**config.mk**
```make
export PLATFORM = ihp-sg13g2
export DESIGN_NAME = rx_symbol_lock_ctrl
export DESIGN_NICKNAME = d
export VERILOG_FILES = /design/src/rtl/rx_8b10b_pkg.sv /design/src/rtl/rx_comma_search.sv /design/src/rtl/rx_symbol_lock_ctrl.sv
export SDC_FILE = /design/constraint.sdc
export NUM_CORES = 1
export LEC_CHECK = 0
export BUFFER_PORTS_ARGS = -buffer_cell sg13g2_buf_2
export CORE_ASPECT_RATIO = 0.9
export CORE_MARGIN = 20
export CORE_UTILIZATION = 62
export DETAILED_ROUTE_END_ITERATION = 8
export PLACE_DENSITY = 0.82
export SYNTH_ARGS = -nofsm -noshare
export SYNTH_HDL_FRONTEND = slang
export SYNTH_SLANG_ARGS = --single-unit
```
**constraint.sdc**
```tcl
create_clock -name clk -period 3.2 [get_ports clk]
set_clock_uncertainty 0.15 [all_clocks]
set_input_delay 0.64 -clock clk [delete_from_list [all_inputs] [get_ports clk]]
set_output_delay 0.64 -clock clk [all_outputs]
set_load 0.02 [all_outputs]
```
**src/rtl/rx_8b10b_pkg.sv**
```systemverilog
// ============================================================================
// Module  : rx_8b10b_pkg
// Brief   : Shared constants, state encoding and helpers for the receive-side
//           8b10b symbol-lock path.
// Revision: 1.0 - initial release
// ============================================================================
`default_nettype none

package rx_8b10b_pkg;

    localparam logic [9:0] K28_5_RDN = 10'b0011111010;
    localparam logic [9:0] K28_5_RDP = 10'b1100000101;

    typedef enum logic [1:0] {
        HUNT   = 2'd0,
        VERIFY = 2'd1,
        LOCKED = 2'd2
    } lock_state_t;

    function automatic logic [3:0] ones10(input logic [9:0] v);
        logic [3:0] n;
        n = 4'd0;
        for (int i = 0; i < 10; i++) begin
            n = n + {3'b000, v[i]};
        end
        return n;
    endfunction

    function automatic logic is_k28_5(input logic [9:0] v);
        return (v == K28_5_RDN) || (v == K28_5_RDP);
    endfunction

    // Offset k selects window bits [19-k : 10-k]; bit 19 is the oldest received bit.
    function automatic logic [9:0] cand_at(input logic [19:0] w, input logic [3:0] k);
        logic [19:0] s;
        s = w >> (4'd10 - k);
        return s[9:0];
    endfunction

endpackage

`default_nettype wire

```
**src/rtl/rx_comma_search.sv**
```systemverilog
// ============================================================================
// Module  : rx_comma_search
// Brief   : Checks all 10 bit offsets of a 20-bit window for K28.5 and reports
//           the lowest matching offset.
// Revision: 1.0 - initial release
// ============================================================================
`default_nettype none

module rx_comma_search
    import rx_8b10b_pkg::*;
(
    input  logic [19:0] window,
    output logic        hit,
    output logic [3:0]  hit_offset,
    output logic [9:0]  hit_at
);

    generate
        for (genvar k = 0; k < 10; k++) begin : g_offset
            assign hit_at[k] = is_k28_5(window[19-k -: 10]);
        end
    endgenerate

    // Scan downward so the lowest matching offset is the last one written.
    always_comb begin
        hit_offset = 4'd0;
        for (int k = 9; k >= 0; k--) begin
            if (hit_at[k]) begin
                hit_offset = 4'(k);
            end
        end
    end

    assign hit = |hit_at;

endmodule

`default_nettype wire

```
**src/rtl/rx_symbol_lock_ctrl.sv**
```systemverilog
// ============================================================================
// Module  : rx_symbol_lock_ctrl
// Brief   : Comma hunt/verify/lock controller aligning deserialized words for
//           the 10b8b decoder. Define RX_DISP_CHECK_EN to add running-disparity
//           checking while locked.
// Revision: 1.0 - initial release
// ============================================================================
`default_nettype none

module rx_symbol_lock_ctrl
    import rx_8b10b_pkg::*;
#(
    parameter int COMMA_LOCK_CNT   = 3,
    parameter int ERR_LOSS_CNT     = 4,
    parameter int GOOD_RECOVER_CNT = 16
) (
    input  logic       clk,
    input  logic       rst,
    input  logic       raw_valid,
    input  logic [9:0] raw_in,
    output logic [9:0] sym_out,
    output logic       sym_valid,
    output logic       sym_is_comma,
    output logic       sym_err,
    output logic       locked,
    output logic [3:0] align_offset
);

    localparam logic [3:0] c_lock_cnt = 4'(COMMA_LOCK_CNT);
    localparam logic [3:0] c_loss_cnt = 4'(ERR_LOSS_CNT);
    localparam logic [7:0] c_good_cnt = 8'(GOOD_RECOVER_CNT);

    lock_state_t r_state, w_state_nxt;
    logic [9:0]  r_prev, w_prev_nxt;
    logic [3:0]  r_offset, w_offset_nxt;
    logic [3:0]  r_comma_cnt, w_comma_cnt_nxt;
    logic [3:0]  r_err_cnt, w_err_cnt_nxt;
    logic [7:0]  r_good_cnt, w_good_cnt_nxt;
    logic [9:0]  r_sym, w_sym_nxt;
    logic        r_valid, w_valid_nxt;
    logic        r_is_comma, w_is_comma_nxt;
    logic        r_err, w_err_nxt;

    logic [19:0] w_window;
    logic        w_hit;
    logic [3:0]  w_hit_offset;
    logic [9:0]  w_hit_at;
    logic [9:0]  w_cand;
    logic [3:0]  w_ones;
    logic        w_ones_err;
    logic        w_lat_comma;
    logic [3:0]  w_err_inc;
    logic        w_disp_err;

    assign w_window = {r_prev, raw_in};

    rx_comma_search u_search (
        .window     (w_window),
        .hit        (w_hit),
        .hit_offset (w_hit_offset),
        .hit_at     (w_hit_at)
    );

    assign w_cand      = cand_at(w_window, r_offset);
    assign w_ones      = ones10(w_cand);
    assign w_ones_err  = (w_ones < 4'd4) || (w_ones > 4'd6);
    assign w_lat_comma = w_hit_at[r_offset];
    assign w_err_inc   = (r_err_cnt == 4'hF) ? r_err_cnt : r_err_cnt + 4'd1;

`ifdef RX_DISP_CHECK_EN
    logic r_rd, w_rd_nxt;  // 1 = positive running disparity
    assign w_disp_err = ((w_ones == 4'd6) && r_rd) || ((w_ones == 4'd4) && !r_rd);
`else
    assign w_disp_err = 1'b0;
`endif

    always_comb begin
        w_state_nxt     = r_state;
        w_prev_nxt      = r_prev;
        w_offset_nxt    = r_offset;
        w_comma_cnt_nxt = r_comma_cnt;
        w_err_cnt_nxt   = r_err_cnt;
        w_good_cnt_nxt  = r_good_cnt;
        w_sym_nxt       = r_sym;
        w_is_comma_nxt  = r_is_comma;
        w_valid_nxt     = 1'b0;
        w_err_nxt       = 1'b0;
`ifdef RX_DISP_CHECK_EN
        w_rd_nxt        = r_rd;
`endif
        if (raw_valid) begin
            w_prev_nxt     = raw_in;
            w_sym_nxt      = w_cand;
            w_is_comma_nxt = is_k28_5(w_cand);
            case (r_state)
                HUNT: begin
                    if (w_hit) begin
                        w_offset_nxt    = w_hit_offset;
                        w_comma_cnt_nxt = 4'd1;
                        if (c_lock_cnt <= 4'd1) begin
                            w_state_nxt    = LOCKED;
                            w_err_cnt_nxt  = 4'd0;
                            w_good_cnt_nxt = 8'd0;
`ifdef RX_DISP_CHECK_EN
                            w_rd_nxt = (cand_at(w_window, w_hit_offset) == K28_5_RDN);
`endif
                        end else begin
                            w_state_nxt = VERIFY;
                        end
                    end
                end
                VERIFY: begin
                    if (w_lat_comma) begin
                        w_comma_cnt_nxt = (r_comma_cnt == 4'hF) ? r_comma_cnt : r_comma_cnt + 4'd1;
                        if (r_comma_cnt + 4'd1 >= c_lock_cnt) begin
                            w_state_nxt    = LOCKED;
                            w_err_cnt_nxt  = 4'd0;
                            w_good_cnt_nxt = 8'd0;
`ifdef RX_DISP_CHECK_EN
                            w_rd_nxt = (w_cand == K28_5_RDN);
`endif
                        end
                    end else if (w_hit) begin
                        w_offset_nxt    = w_hit_offset;
                        w_comma_cnt_nxt = 4'd1;
                    end else if (w_ones_err) begin
                        w_state_nxt     = HUNT;
                        w_comma_cnt_nxt = 4'd0;
                    end
                end
                LOCKED: begin
                    w_valid_nxt = 1'b1;
                    // An error always wins over a pending good-run rollover.
                    if (w_ones_err || w_disp_err) begin
                        w_err_nxt      = 1'b1;
                        w_good_cnt_nxt = 8'd0;
                        w_err_cnt_nxt  = w_err_inc;
                        if (w_err_inc >= c_loss_cnt) begin
                            w_state_nxt     = HUNT;
                            w_comma_cnt_nxt = 4'd0;
                        end
                    end else if (r_good_cnt + 8'd1 >= c_good_cnt) begin
                        w_good_cnt_nxt = 8'd0;
                        if (r_err_cnt != 4'd0) begin
                            w_err_cnt_nxt = r_err_cnt - 4'd1;
                        end
                    end else begin
                        w_good_cnt_nxt = r_good_cnt + 8'd1;
                    end
`ifdef RX_DISP_CHECK_EN
                    if (w_ones == 4'd6) begin
                        w_rd_nxt = 1'b1;
                    end else if (w_ones == 4'd4) begin
                        w_rd_nxt = 1'b0;
                    end
`endif
                end
                default: begin
                    w_state_nxt = HUNT;
                end
            endcase
        end
    end

    always_ff @(posedge clk) begin
        if (rst) begin
            r_state     <= HUNT;
            r_prev      <= 10'd0;
            r_offset    <= 4'd0;
            r_comma_cnt <= 4'd0;
            r_err_cnt   <= 4'd0;
            r_good_cnt  <= 8'd0;
            r_sym       <= 10'd0;
            r_valid     <= 1'b0;
            r_is_comma  <= 1'b0;
            r_err       <= 1'b0;
`ifdef RX_DISP_CHECK_EN
            r_rd        <= 1'b0;
`endif
        end else begin
            r_state     <= w_state_nxt;
            r_prev      <= w_prev_nxt;
            r_offset    <= w_offset_nxt;
            r_comma_cnt <= w_comma_cnt_nxt;
            r_err_cnt   <= w_err_cnt_nxt;
            r_good_cnt  <= w_good_cnt_nxt;
            r_sym       <= w_sym_nxt;
            r_valid     <= w_valid_nxt;
            r_is_comma  <= w_is_comma_nxt;
            r_err       <= w_err_nxt;
`ifdef RX_DISP_CHECK_EN
            r_rd        <= w_rd_nxt;
`endif
        end
    end

    assign sym_out      = r_sym;
    assign sym_valid    = r_valid;
    assign sym_is_comma = r_is_comma;
    assign sym_err      = r_err;
    assign locked       = (r_state == LOCKED);
    assign align_offset = r_offset;

endmodule

`default_nettype wire

```
[Yosys cells after proc, flatten, opt, wreduce, memory -nomap -nowiden]
Cells that the tools add are included.
Word-level totals
  flip-flop bits (word level): 45
  output and inout bits: 18
  logic and storage cells: 142
Cells by class
  add/sub/neg operators: 14
  order comparisons: 6
  equality and inequality tests: 39
  shifts and indexed selects: 1
  mux-type cells: 45
  bitwise operators: 2
  reductions and logical operators: 25
Operators by type and width (count)
  $eq A10 B10 Y1 const B: 11
  $eq A10 B8 Y1 const B: 11
  $mux W4: 25
  $mux W8: 4
  $add A4 B1 Y4: 6
  $shr A20 B4 Y10: 1
  $pmux W4 S2: 2
  $pmux W8 S2: 1
  $mux W2: 7
  $reduce_and A7 Y1: 2
  $logic_or A1 B1 Y1: 12
  $ne A3 B3 Y1 const B: 4
  $pmux W4 S3: 1
  $reduce_or A10 Y1: 1
  $add A4 B1 Y4 const B: 2
  $add A8 B1 Y8 const B: 1
  $eq A4 B4 Y1 const B: 2
  $ge A8 B5 Y1 const B: 1
  $ne A2 B1 Y1 const B: 3
  $ne A2 B2 Y1 const B: 3
  $ne A3 B1 Y1 const B: 2
  $pmux W2 S3: 1
  $reduce_and A6 Y1: 1
  $lt A4 B5 Y1 const B: 1
  23 further kinds: 27

[Longest topological paths before layout]
Gate-level depths: netlist of run 1.
  depth in word-level cells: 17
  depth in mapped cells: 17
  depth with buffers taken out: 13

[Modules after synthesis]
A second synthesis of run 1 with hierarchy kept.
Second synthesis, totals
  cells, all modules: 485
  area, all modules: 6994.3 um^2
Modules (own cells, without submodules)
  rx_symbol_lock_ctrl: instances 1, cells each 400, area each 6108.9 um^2
  rx_comma_search: instances 1, cells each 85, area each 885.4 um^2

[Worst setup path after synthesis of run 1]
Ideal clock, no wire load.
  path type: input to register
  start: input raw_in[5]
  end: register r_comma_cnt[0]
  library setup time: 0.122 ns
  data arrival time: 2.548 ns
  slack: 0.380 ns
  stages on the path: 15
  cell sequence: buf_1 mux4_1 mux4_1 buf_8 xnor2_1 xnor2_1 xnor2_1 o21ai_1 nand4_1 nand3_1 nand2_2 a22oi_1 buf_4 mux2_1 nor2b_1
Between the ends
  word-level cells in the longest chain between the ends: 14
  elaborated cells on any way between the ends: 39
  those cells by class: 9 x add/sub; 2 x order compare; 14 x eq/ne; 1 x shift; 5 x mux; 8 x reduce/logical
RTL lines
  start: declaration: RTL line rx_symbol_lock_ctrl.sv:20  | input logic [9:0] raw_in,
  $shr A20 B4 Y10: RTL line rx_8b10b_pkg.sv:36  | s = w >> (4'd10 - k);
  $add A1 B1 Y2: RTL line rx_8b10b_pkg.sv:24  | n = n + {3'b000, v[i]};
  $add A2 B1 Y3: RTL line rx_8b10b_pkg.sv:24
  $add A3 B1 Y4: RTL line rx_8b10b_pkg.sv:24
  $add A4 B1 Y4 (6 in a row): RTL line rx_8b10b_pkg.sv:24
  $lt A4 B3 Y1 or $gt A4 B3 Y1 (tied branches): RTL line rx_symbol_lock_ctrl.sv:66  | assign w_ones_err = (w_ones < 4'd4) || (w_ones > 4'd6);
  $logic_or A1 B1 Y1: RTL line rx_symbol_lock_ctrl.sv:66
  $ne A4 B3 Y1 (no source line) or $ne A2 B1 Y1 (tied branches)
  $reduce_and A7 Y1 (no source line)
  end signal: assignment: RTL line rx_symbol_lock_ctrl.sv:184  | r_comma_cnt <= w_comma_cnt_nxt;
  end: declaration: RTL line rx_symbol_lock_ctrl.sv:36  | logic [3:0] r_comma_cnt, w_comma_cnt_nxt;
Several ways; a longest one is shown, not always the timed one. The select of a mux whose other input is x is not followed.
A chain may end at the register's enable or synchronous reset.

[Worst setup path in the final report of run 1]
  start: register r_offset[1] (netlist: align_offset[1])
  end: register r_state[0]
Between the ends
  word-level cells in the longest chain between the ends: 15
  elaborated cells on any way between the ends: 23
  those cells by class: 10 x add/sub; 2 x order compare; 4 x eq/ne; 1 x shift; 4 x mux; 2 x reduce/logical
RTL lines
  start: declaration: RTL line rx_symbol_lock_ctrl.sv:35  | logic [3:0] r_offset, w_offset_nxt;
  start signal: assignment: RTL line rx_symbol_lock_ctrl.sv:183  | r_offset <= w_offset_nxt;
  $sub A4 B4 Y4: RTL line rx_8b10b_pkg.sv:36
  $shr A20 B4 Y10: RTL line rx_8b10b_pkg.sv:36
  $add A1 B1 Y2: RTL line rx_8b10b_pkg.sv:24
  $add A2 B1 Y3: RTL line rx_8b10b_pkg.sv:24
  $add A3 B1 Y4: RTL line rx_8b10b_pkg.sv:24
  $add A4 B1 Y4 (6 in a row): RTL line rx_8b10b_pkg.sv:24
  $lt A4 B3 Y1 or $gt A4 B3 Y1 (tied branches): RTL line rx_symbol_lock_ctrl.sv:66
  $logic_or A1 B1 Y1: RTL line rx_symbol_lock_ctrl.sv:66
  $ne A3 B3 Y1 (no source line) or $ne A2 B1 Y1 (tied branches)
  $reduce_and A7 Y1 (no source line)
  end signal: assignment: RTL line rx_symbol_lock_ctrl.sv:181  | r_state <= w_state_nxt;
  end: declaration: RTL line rx_symbol_lock_ctrl.sv:33  | lock_state_t r_state, w_state_nxt;
Several ways; a longest one is shown, not always the timed one. The select of a mux whose other input is x is not followed.

==> reports/results.ini, run 1 <==
[worst_hold_path]
min_from = sym_out[2]
min_delay_path_depth = 2
hold_path_end = sym_out[2]
hold_path_class = reg -> reg

[logic_synthesis]
synth_simple_gate_area_frac = 0.316
largest_cells_by_area_after_synthesis = sg13g2_dfrbpq_1, sg13g2_mux4_1, sg13g2_a21oi_1
synthXorXnorAreaFrac = 0.0276
synth_compound_area_frac = 0.134
yosys.cell_count.top_type = sg13g2_nand2_1
netlist_instances = 526
synth_top_cell_by_area = sg13g2_dfrbpq_1
synth_seq_area_share = 0.273
register_bit_count_reported_by_yosys = 41
ys.warnings.count = 1
postSynth.topFlopCell = sg13g2_dfrbpq_1
yosys-mux-area-fraction = 0.154
synth_cell_type_count = 35
syn_area_per_cell_sq_um = 14.0
mappedNetlistArea_sq_mm = 0.00735
combinational_family_with_the_most_area_after_synthesis = simple AND/OR/NAND/NOR gates
yosys.area.top_type_share = 0.273
yosys-top-cells-count = sg13g2_nand2_1, sg13g2_nor2_1, sg13g2_a21oi_1

[drt]
vias_per_cell = 6.94
route.metal4.wl_mm = 1.35
wl_metal3_mm = 6.69
via_count = 4312
detail_route.wl_per_cell_um = 25.7
final_antenna_net_count = 0
drt_pass1_iterations = 4
route.detailed.drc = 0
drtIter0Drc = 460
wirelength_mm = 16.0
detail_route.wirelength.metal2_mm = 7.87

[placed_design]
placement.setup.worst_slack_ns = 0.0954
globalplace.congestion = 0.520
placement.cell_area_sq_mm = 0.00775
dp.final_hpwl_mm = 12.6
buffer_ports.inserted = 30
dp_cells = 596

[cts]
cts.root.buffer_cell = sg13g2_buf_4
clkTransAtPathRegs_ns = 0.05
number_of_clock_sinks = 41
cts_tree = done
cts_inserted_buffers = 9
h-tree-depth = 3
worst_skew_pair_latency_ns = 0.23
cts-root-to-sink-buffers = 2

[setup_path]
critical_path_required_ns = 3.15
rr_worst_depth = 14
r2r-start = align_offset[1]
critical_path_class = reg -> reg
end_kind = flop
cp_max_fo = 8
setup.reg_to_reg.worst_slack_ns = 0.17
crit_arrival_ns = 2.98
rr_endpoint = r_state[0]
worst_setup_path_start_kind = flop

[timing]
min_period_ns = 3.03
max_slew.worst_pin.slew_ns = 0.583
final_report_hold_violation_count = 0
fmax_mhz = 330
fin_worst_hold_slack_ns = 0.162
pins_over_their_fanout_limit = 0
sum_of_negative_setup_slack_ns = 0
grt_setup_unrepaired = false
final_max_tran_viols = 0
post-route-period-util = 0.947
finalSetupViolations = 0
setup_slack_ns = 0.170
slew_limit_headroom = 0.768

[finish]
fraction_of_layout_instances_using_a_drive_strength_above_1 = 0.0853
register_area_sq_mm = 0.00201
fin_area_sq_mm = 0.00800
antenna_cells = 0
finalCoreUtilization = 0.713
multi_input_comb_area_sq_mm = 0.00464
area_growth_from_synthesis_to_final_layout_pct = 8.78
finalNetCount = 629
final_cell_count_no_fill = 621
nFillCells = 560

[floorplan]
initial_core_util = 0.655
pin_count = 31
n_tap_cell = 0
floorplan.die_area_sq_mm = 0.0222
chipWidth_um = 155
die_height_um = 143
core_sq_mm = 0.0112
floorplan.rows = 26

[global_route]
globalRouteOverflowTotal = 0
groute.usage.overall = 0.0970
global_route_wire_length_before_repair_mm = 25.2
grt_start_max_net_pins = 9
grt_pass1_vias = 4010
grt_antenna_before_repair = 0

[power_and_ir_drop]
finalPower_mw = 1.13
power_density_mw_per_mm2 = 141
cell_leakage_power_nw = 235
worst_ir_drop_vdd_uv = 2670

[flow_run]
cap_violations = 0

[outcome]
run_status = complete, no violations

==> sequential cells by signal, indices dropped and copies added, names as in the netlist <==
| signal | count |
|---|---|
| sym_err | 1 |
| r_state | 2 |
| r_good_cnt | 4 |
| sym_out | 10 |
| r_err_cnt | 4 |
| r_comma_cnt | 4 |
| sym_is_comma | 1 |
| sym_valid | 1 |
| r_prev | 10 |
| align_offset | 4 |
==> power by group <==
| part | internal (mW) | switching [mW] |
|---|---|---|
| clock | 0.110 | 0.130 |
| combinational | 0.0655 | 0.108 |
| sequential | 0.705 | 0.00858 |
| total | 0.880 | 0.247 |
==> cell type report <==
type / instances / area share
Clock buffer: 9 / 0.0163
Clock inverter: 7 / 0.00476
Inverter: 24 / 0.0163
Multi-Input combinational cell: 406 / 0.580
Sequential cell: 41 / 0.251
Tie cell: 41 / 0.0372
Timing Repair Buffer: 93 / 0.0941
==> kinds of logic after synthesis <==
kind of cell / Yosys count
muxes: 36
DFF: 41
AOI/OAI and AO/OA: 97
xor gates and xnor gates: 14
buffers and inverters: 78
other: 1
and+or+nand+nor: 259
==> worst max-delay path, cell delays in order (launching register included) <==
cell and delay [ns]:
sg13g2_dfrbpq_1 0.29, sg13g2_buf_2 0.19, sg13g2_buf_2 0.19, sg13g2_mux4_1 0.27, sg13g2_mux4_1 0.22, sg13g2_xnor2_1 0.13
sg13g2_xnor2_1 0.18, sg13g2_xnor2_1 0.25, sg13g2_nand3_1 0.17, sg13g2_and4_1 0.14, sg13g2_and3_1 0.12, sg13g2_nor2_2 0.13
sg13g2_a22oi_1 0.15, sg13g2_or4_1 0.23, sg13g2_a21oi_1 0.08
==> worst max-delay path by stage <==
| stage | from | to |
|---|---|---|
| after floorplan | raw_in[5] | r_comma_cnt[0] |
| after global placement | raw_in[9] | r_comma_cnt[0] |
| after detailed placement | raw_in[9] | r_comma_cnt[2] |
| after CTS | align_offset[0] | r_comma_cnt[2] |
| after global routing | align_offset[1] | r_state[0] |
| final | align_offset[1] | r_state[0] |
==> routing by layer <==
metal | part of all wire | vias up | global-route usage
Metal1 | - | 2063 | -
Metal2 | 0.49 | 1967 | 0.254
Metal3 | 0.42 | 274 | 0.145
Metal4 | 0.085 | 8 | 0.00406
Metal5 | 0.0026 | - | 0
==> layout by cell type (no fill, tap or decap), types with 3 or more instances in the layout <==
cell / synthesis / routed
sg13g2_nand2_1: 56 / 56
sg13g2_buf_1: 38 / 53
sg13g2_nor2_1: 48 / 48
sg13g2_a21oi_1: 46 / 46
sg13g2_dfrbpq_1: 41 / 41
sg13g2_tiehi: 1 / 41
sg13g2_buf_2: 5 / 39
sg13g2_inv_1: 24 / 31
sg13g2_mux4_1: 24 / 24
sg13g2_nor3_1: 22 / 22
sg13g2_nand3_1: 22 / 22
sg13g2_o21ai_1: 20 / 20
sg13g2_nand2b_1: 18 / 18
sg13g2_nor4_1: 18 / 18
sg13g2_nand4_1: 16 / 16
sg13g2_a22oi_1: 14 / 14
sg13g2_and2_1: 13 / 13
sg13g2_or2_1: 13 / 13
sg13g2_mux2_1: 12 / 12
sg13g2_xnor2_1: 10 / 10
sg13g2_buf_4: 4 / 10
sg13g2_nor2b_1: 8 / 8
sg13g2_nand3b_1: 8 / 8
sg13g2_a21o_1: 8 / 8
sg13g2_a221oi_1: 7 / 7
sg13g2_or3_1: 5 / 5
sg13g2_xor2_1: 4 / 4
sg13g2_and4_1: 4 / 4
sg13g2_and3_1: 3 / 3
sg13g2_or4_1: 3 / 3
==> what timing repair did <==
item | CTS | global route
endpoints found under the setup margin | 0 | 6
resized for setup | 0 | 2
setup buffers | 0 | 9
hold buffers | 0 | 0
No activity file was read; power rests on OpenSTA's default activity.
==> run 2: changes to the inputs <==
--- a/config.mk
+++ b/config.mk
@@ -5,12 +5,13 @@
 export SDC_FILE = /design/constraint.sdc
 export NUM_CORES = 1
 export LEC_CHECK = 0
-export BUFFER_PORTS_ARGS = -buffer_cell sg13g2_buf_2
+export ABC_AREA = 1
+export BUFFER_PORTS_ARGS = -buffer_cell sg13g2_buf_4
 export CORE_ASPECT_RATIO = 0.9
 export CORE_MARGIN = 20
 export CORE_UTILIZATION = 62
 export DETAILED_ROUTE_END_ITERATION = 8
-export PLACE_DENSITY = 0.82
+export PLACE_DENSITY = 0.78
 export SYNTH_ARGS = -nofsm -noshare
 export SYNTH_HDL_FRONTEND = slang
 export SYNTH_SLANG_ARGS = --single-unit
==> reports/results.ini, run 2 <==
[setup_path]
critPathBufInv = 4
crit_family = simple AND/OR/NAND/NOR gates
cp_max_fo = 8
end_kind = flop
number_of_cells_on_the_critical_path = 24
critical_path.max_stage_delay_ns = 0.24
rr_worst_depth = 24
worst_setup_path_start_kind = flop
crit_path_end = r_good_cnt[1]
cp_cell_sequence = buf_2, buf_1, nand2_1, nor2b_1, o21ai_1, a21oi_1, nor2_1, nor2_2, inv_2, nand3_1, nand3_1, nand2_1, nand2_1, nand2_2, nand2_2, nand3_1, a21oi_2, nand2_1, nand2b_1, nand3_1, nand2_2, nand3b_1, buf_1, nor3_1
critical_path_class = reg -> reg
rr_endpoint = r_good_cnt[1]
critical_path_required_ns = 3.15
setup.reg_to_reg.worst_slack_ns = 0.25
crit_arrival_ns = 2.90
r2r-start = align_offset[0]
slowest_stage = sg13g2_dfrbpq_2
worst_setup_path_startpoint = align_offset[0]

[logic_synthesis]
postSynth.topFlopCell = sg13g2_dfrbpq_1
netlist_instances = 645
synth_cell_type_count = 34
synth_seq_area_share = 0.277
syn_area_per_cell_sq_um = 11.2
register_bit_count_reported_by_yosys = 41
yosys-top-cells-count = sg13g2_nand2_1, sg13g2_inv_1, sg13g2_nor2_1
ys.warnings.count = 1
yosys.cell_count.top_type = sg13g2_nand2_1
largest_cells_by_area_after_synthesis = sg13g2_dfrbpq_1, sg13g2_nand2_1, sg13g2_o21ai_1
yosys.area.top_type_share = 0.277
synth_top_cell_by_area = sg13g2_dfrbpq_1
mappedNetlistArea_sq_mm = 0.00724

[cts]
worst_skew_pair_latency_ns = 0.24
cts_tree = done
hold_buffers = 0
h-tree-depth = 3
cts-root-to-sink-buffers = 2
clkTransAtPathRegs_ns = 0.05
cts_inserted_buffers = 9
cts.root.buffer_cell = sg13g2_buf_4
number_of_clock_sinks = 41

[floorplan]
die_height_um = 143
chipWidth_um = 154
core_sq_mm = 0.0112
n_tap_cell = 0
pin_count = 31
floorplan.rows = 26
initial_core_util = 0.648
floorplan.die_area_sq_mm = 0.0219

[timing]
grt_setup_unrepaired = false
sum_of_negative_setup_slack_ns = 0
final_max_tran_viols = 0
post-route-period-util = 0.922
fmax_mhz = 339
pins_over_their_fanout_limit = 0
min_period_ns = 2.95
fin_worst_hold_slack_ns = 0.148
finalSetupViolations = 0
max_slew.worst_pin.slew_ns = 0.280
slew_limit_headroom = 0.889
final_report_hold_violation_count = 0

[finish]
finalNetCount = 752
antenna_cells = 0
most_common_cell_after_layout_fill_and_taps_aside = sg13g2_nand2_1
area_growth_from_synthesis_to_final_layout_pct = 11.4
nFillCells = 596
most-common-layout-cells = sg13g2_nand2_1, sg13g2_inv_1, sg13g2_nor2_1
fraction_of_layout_instances_using_a_drive_strength_above_1 = 0.112

[global_route]
grt_start_max_net_pins = 9
groute.usage.overall = 0.0992
grt_antenna_before_repair = 0
grtUsagemetal3 = 0.161
grt_pass1_vias = 4324
gr-max-usage-layer = Metal2
grt_use_metal4 = 0.00366
global_route_wire_length_before_repair_mm = 25.6
globalRouteOverflowTotal = 0
grt.metal2_usage = 0.243

[worst_hold_path]
hold_path_class = reg -> reg

[drt]
wirelength_mm = 15.9
detail_route.wl_per_cell_um = 21.4
final_antenna_net_count = 0
vias_per_cell = 6.15
drtIter0Drc = 366
via_count = 4573
drt_pass1_iterations = 5
route.detailed.drc = 0

[power_and_ir_drop]
power_density_mw_per_mm2 = 168
worst_ir_drop_vdd_uv = 2550
finalPower_mw = 1.36
cell_leakage_power_nw = 227

[placed_design]
globalplace.congestion = 0.494
buffer_ports.inserted = 30
dp.final_hpwl_mm = 12.7

[flow_run]
cap_violations = 0

[outcome]
run_status = complete, no violations

## run 2: cell count changes in the layout (fill, tap and decap cells not counted), sizes merged, moves of 10 or more
| cell | previous run | this run |
|---|---|---|
| buf | 102 | 84 |
| inv | 31 | 82 |
| mux2 | 12 | 0 |
| mux4 | 24 | 0 |
| nand2 | 57 | 167 |
| nand3 | 22 | 51 |
| nor2 | 49 | 64 |
| nor2b | 8 | 18 |
| o21ai | 20 | 53 |
| or2 | 13 | 1 |
## run 2: stage by stage
stage | setup WS [ns] | instance area, sq um | cells | utilization
after floorplan | 0.452 | 7540 | 685 | -
after global placement | 0.133 | 7800 | 716 | 0.697
after detailed placement | 0.0529 | 7800 | 716 | 0.697
after CTS | 0.142 | 7970 | 732 | 0.712
after global routing | 0.00440 | 8070 | 744 | 0.722
final | 0.251 | 8070 | 744 | 0.722
## run 2: power by group
group / internal (mW) / switching [mW] / total (mW)
clock network: 0.110 / 0.129 / 0.239
logic: 0.127 / 0.224 / 0.351
registers: 0.740 / 0.0256 / 0.766
total: 0.977 / 0.378 / 1.36
## run 2: tightest hold or removal path: stages (launching register included)
cell             delay, ns
sg13g2_dfrbpq_1       0.18
sg13g2_a21oi_1        0.05
sg13g2_nor3_1         0.04
## run 2: routing by layer
layer	wire length [um]	share of wire	up-vias
Metal4	995	0.062	7
Metal5	39	0.0024	-
Metal2	7610	0.48	2052
Metal1	-	-	2295
Metal3	7290	0.46	219
## run 2: cell type report
class | count | area (sq um) | share of cell area
clock buffer | 9 | 131 | 0.0162
inverter | 75 | 430 | 0.0533
multi-input combinational | 496 | 4370 | 0.542
sequential | 41 | 2010 | 0.249
tie | 41 | 298 | 0.0369
clock inverter | 7 | 38.1 | 0.00472
timing repair buffer | 75 | 789 | 0.0978
## run 2: worst min path at each step
stage                        startpoint       endpoint  slack (ns)  cells past startpoint
after floorplan           r_good_cnt[1]  r_good_cnt[1]        0.12                      2
after global placement    r_good_cnt[1]  r_good_cnt[1]        0.14                      2
after detailed placement  r_good_cnt[3]  r_good_cnt[3]        0.14                      2
after CTS                 r_good_cnt[3]  r_good_cnt[3]        0.15                      2
after global routing      r_good_cnt[1]  r_good_cnt[1]        0.16                      2
final                     r_good_cnt[1]  r_good_cnt[1]        0.15                      2
## run 2: logic make-up after synthesis
group / share of synthesized area
and+or+nand+nor: 0.431
AOI/OAI and AO/OA: 0.150
buffers and inverters: 0.119
DFF: 0.277
xor gates and xnor gates: 0.0220
other: 0.00100
## run 2: repair_timing
action                     in CTS  in global routing
setup buffers                   0                 12
gates resized for setup         0                  6
setup endpoints to repair       0                 14
==> run 3: changes to the inputs <==
--- a/config.mk
+++ b/config.mk
@@ -11,7 +11,7 @@
 export CORE_MARGIN = 20
 export CORE_UTILIZATION = 62
 export DETAILED_ROUTE_END_ITERATION = 8
-export PLACE_DENSITY = 0.78
+export PLACE_DENSITY = 0.82
 export SYNTH_ARGS = -nofsm -noshare
 export SYNTH_HDL_FRONTEND = slang
 export SYNTH_SLANG_ARGS = --single-unit
==> reports/results.ini, run 3 (synthesis gave the netlist of run 2 again) <==
[global_route]
grt_pass1_vias = 4251
grt_start_max_net_pins = 9
groute.usage.overall = 0.0978
globalRouteOverflowTotal = 0
global_route_wire_length_before_repair_mm = 25.3
grt_antenna_before_repair = 0

[finish]
fin_area_sq_mm = 0.00802
finalNetCount = 746
antenna_cells = 0
most-common-layout-cells = sg13g2_nand2_1, sg13g2_inv_1, sg13g2_nor2_1
area_growth_from_synthesis_to_final_layout_pct = 10.7
most_common_cell_after_layout_fill_and_taps_aside = sg13g2_nand2_1
fraction_of_layout_instances_using_a_drive_strength_above_1 = 0.111

[worst_hold_path]
min_from = r_good_cnt[1]
hold_path_class = reg -> reg
min_delay_path_depth = 2
hold_path_end = r_good_cnt[1]

[drt]
vias_per_cell = 6.08
route.detailed.drc = 0
drt_pass1_iterations = 5
wirelength_mm = 15.5
drtIter0Drc = 339
final_antenna_net_count = 0
via_count = 4488
detail_route.wl_per_cell_um = 21.0

[power_and_ir_drop]
comb_power_share = 0.258
power_density_mw_per_mm2 = 169
power_switching_share = 0.280
power.switching_uw = 381
cell_leakage_power_nw = 228
seq_power_share = 0.564
cellInternalPower_uw = 977
worst_ir_drop_vdd_uv = 2700
clock_power_share = 0.179

[setup_path]
worst_setup_path_start_kind = flop
cp_max_fo = 7
rr_worst_depth = 23
critical_path_class = reg -> reg
setup.reg_to_reg.worst_slack_ns = 0.24
critical_path_required_ns = 3.17
end_kind = flop
r2r-start = align_offset[1]
rr_endpoint = r_comma_cnt[1]
crit_arrival_ns = 2.93

[timing]
final_max_tran_viols = 0
max_slew.worst_pin.slew_ns = 0.273
finalSetupViolations = 0
final_report_hold_violation_count = 0
slew_limit_headroom = 0.891
post-route-period-util = 0.926
grt_setup_unrepaired = false
pins_over_their_fanout_limit = 0
min_period_ns = 2.96
fmax_mhz = 338
fin_worst_hold_slack_ns = 0.153
sum_of_negative_setup_slack_ns = 0

[placed_design]
dp.final_hpwl_mm = 12.7
placement.cell_area_sq_mm = 0.00778
buffer_ports.inserted = 30
globalplace.congestion = 0.515

[cts]
clkTransAtPathRegs_ns = 0.05
cts.root.buffer_cell = sg13g2_buf_4
number_of_clock_sinks = 41
worst_skew_pair_latency_ns = 0.24
h-tree-depth = 3
hold_buffers = 0
cts_inserted_buffers = 9
cts-root-to-sink-buffers = 2
cts_tree = done

[floorplan]
floorplan.rows = 26
n_tap_cell = 0
core_sq_mm = 0.0112
chipWidth_um = 154
die_height_um = 143
pin_count = 31
initial_core_util = 0.648
floorplan.die_area_sq_mm = 0.0219

[flow_run]
cap_violations = 0

[outcome]
run_status = complete, no violations

==> run 3: layout make-up <==
cell class | instances | area, sq um
clock inverter | 7 | 38.1
fill | 600 | 3160
sequential | 41 | 2010
clock buffer | 9 | 131
timing repair buffer | 69 | 748
multi-input combinational | 496 | 4370
tie | 41 | 298
inverter | 75 | 430
==> run 3: critical path: stages, from the launching register on <==
cell and delay (ns):
sg13g2_dfrbpq_1 0.27, sg13g2_nand2_2 0.15, sg13g2_nand2_2 0.05, sg13g2_xnor2_1 0.22, sg13g2_buf_1 0.22, sg13g2_nor2_2 0.10
sg13g2_a22oi_1 0.13, sg13g2_nand2_2 0.10, sg13g2_inv_1 0.05, sg13g2_nand2_2 0.07, sg13g2_nand2_2 0.05, sg13g2_xnor2_1 0.13
sg13g2_a21oi_2 0.12, sg13g2_xnor2_1 0.13, sg13g2_xnor2_1 0.17, sg13g2_nand2_2 0.09, sg13g2_nand2_1 0.05, sg13g2_nand2b_1 0.05
sg13g2_nand3_1 0.07, sg13g2_nand3_1 0.15, sg13g2_nor2_2 0.17, sg13g2_nand2_1 0.08, sg13g2_nand2_1 0.05, sg13g2_nor2_1 0.04
==> run 3: repair_timing <==
action | CTS | global route
setup endpoints to repair | 0 | 14
resized for setup | 0 | 6
setup buffers | 0 | 6
==> run 3: worst max path at each step <==
stage	startpoint	end	slack, ns
after CTS	align_offset[0]	r_good_cnt[1]	0.10
final	align_offset[1]	r_comma_cnt[1]	0.24
after detailed placement	raw_in[7]	r_good_cnt[1]	0.10
after floorplan	raw_in[7]	r_err_cnt[1]	0.45
after global placement	raw_in[7]	r_good_cnt[1]	0.16
after global routing	align_offset[1]	r_state[0]	0.01
==> run 3: stage by stage <==
stage / worst slack, ns / power, mW / instances / util
global placement: 0.156 / 1.10 / 716 / 0.696
floorplan: 0.452 / 1.03 / 685 / -
detailed placement: 0.100 / 1.11 / 716 / 0.696
CTS: 0.103 / 1.36 / 732 / 0.711
finish: 0.238 / 1.36 / 738 / 0.718
global route: 0.0115 / 1.42 / 738 / 0.718
==> run 3: power groups by stage <==
stage | combinational, mW | clock (mW) | sequential, mW
2_1_floorplan | 0.259 | 0 | 0.769
3_3_place_gp | 0.330 | 0 | 0.772
3_5_place_dp | 0.339 | 0 | 0.775
4_1_cts | 0.340 | 0.251 | 0.765
5_1_grt | 0.387 | 0.271 | 0.768
6_report | 0.350 | 0.243 | 0.766
==> run 3: layer usage <==
metal	vias to the layer above	wire, um	GRT usage
Metal3	180	7270	0.162
Metal2	2012	7420	0.236
Metal4	13	714	0.00280
Metal5	-	97	0.000805
Metal1	2283	-	-
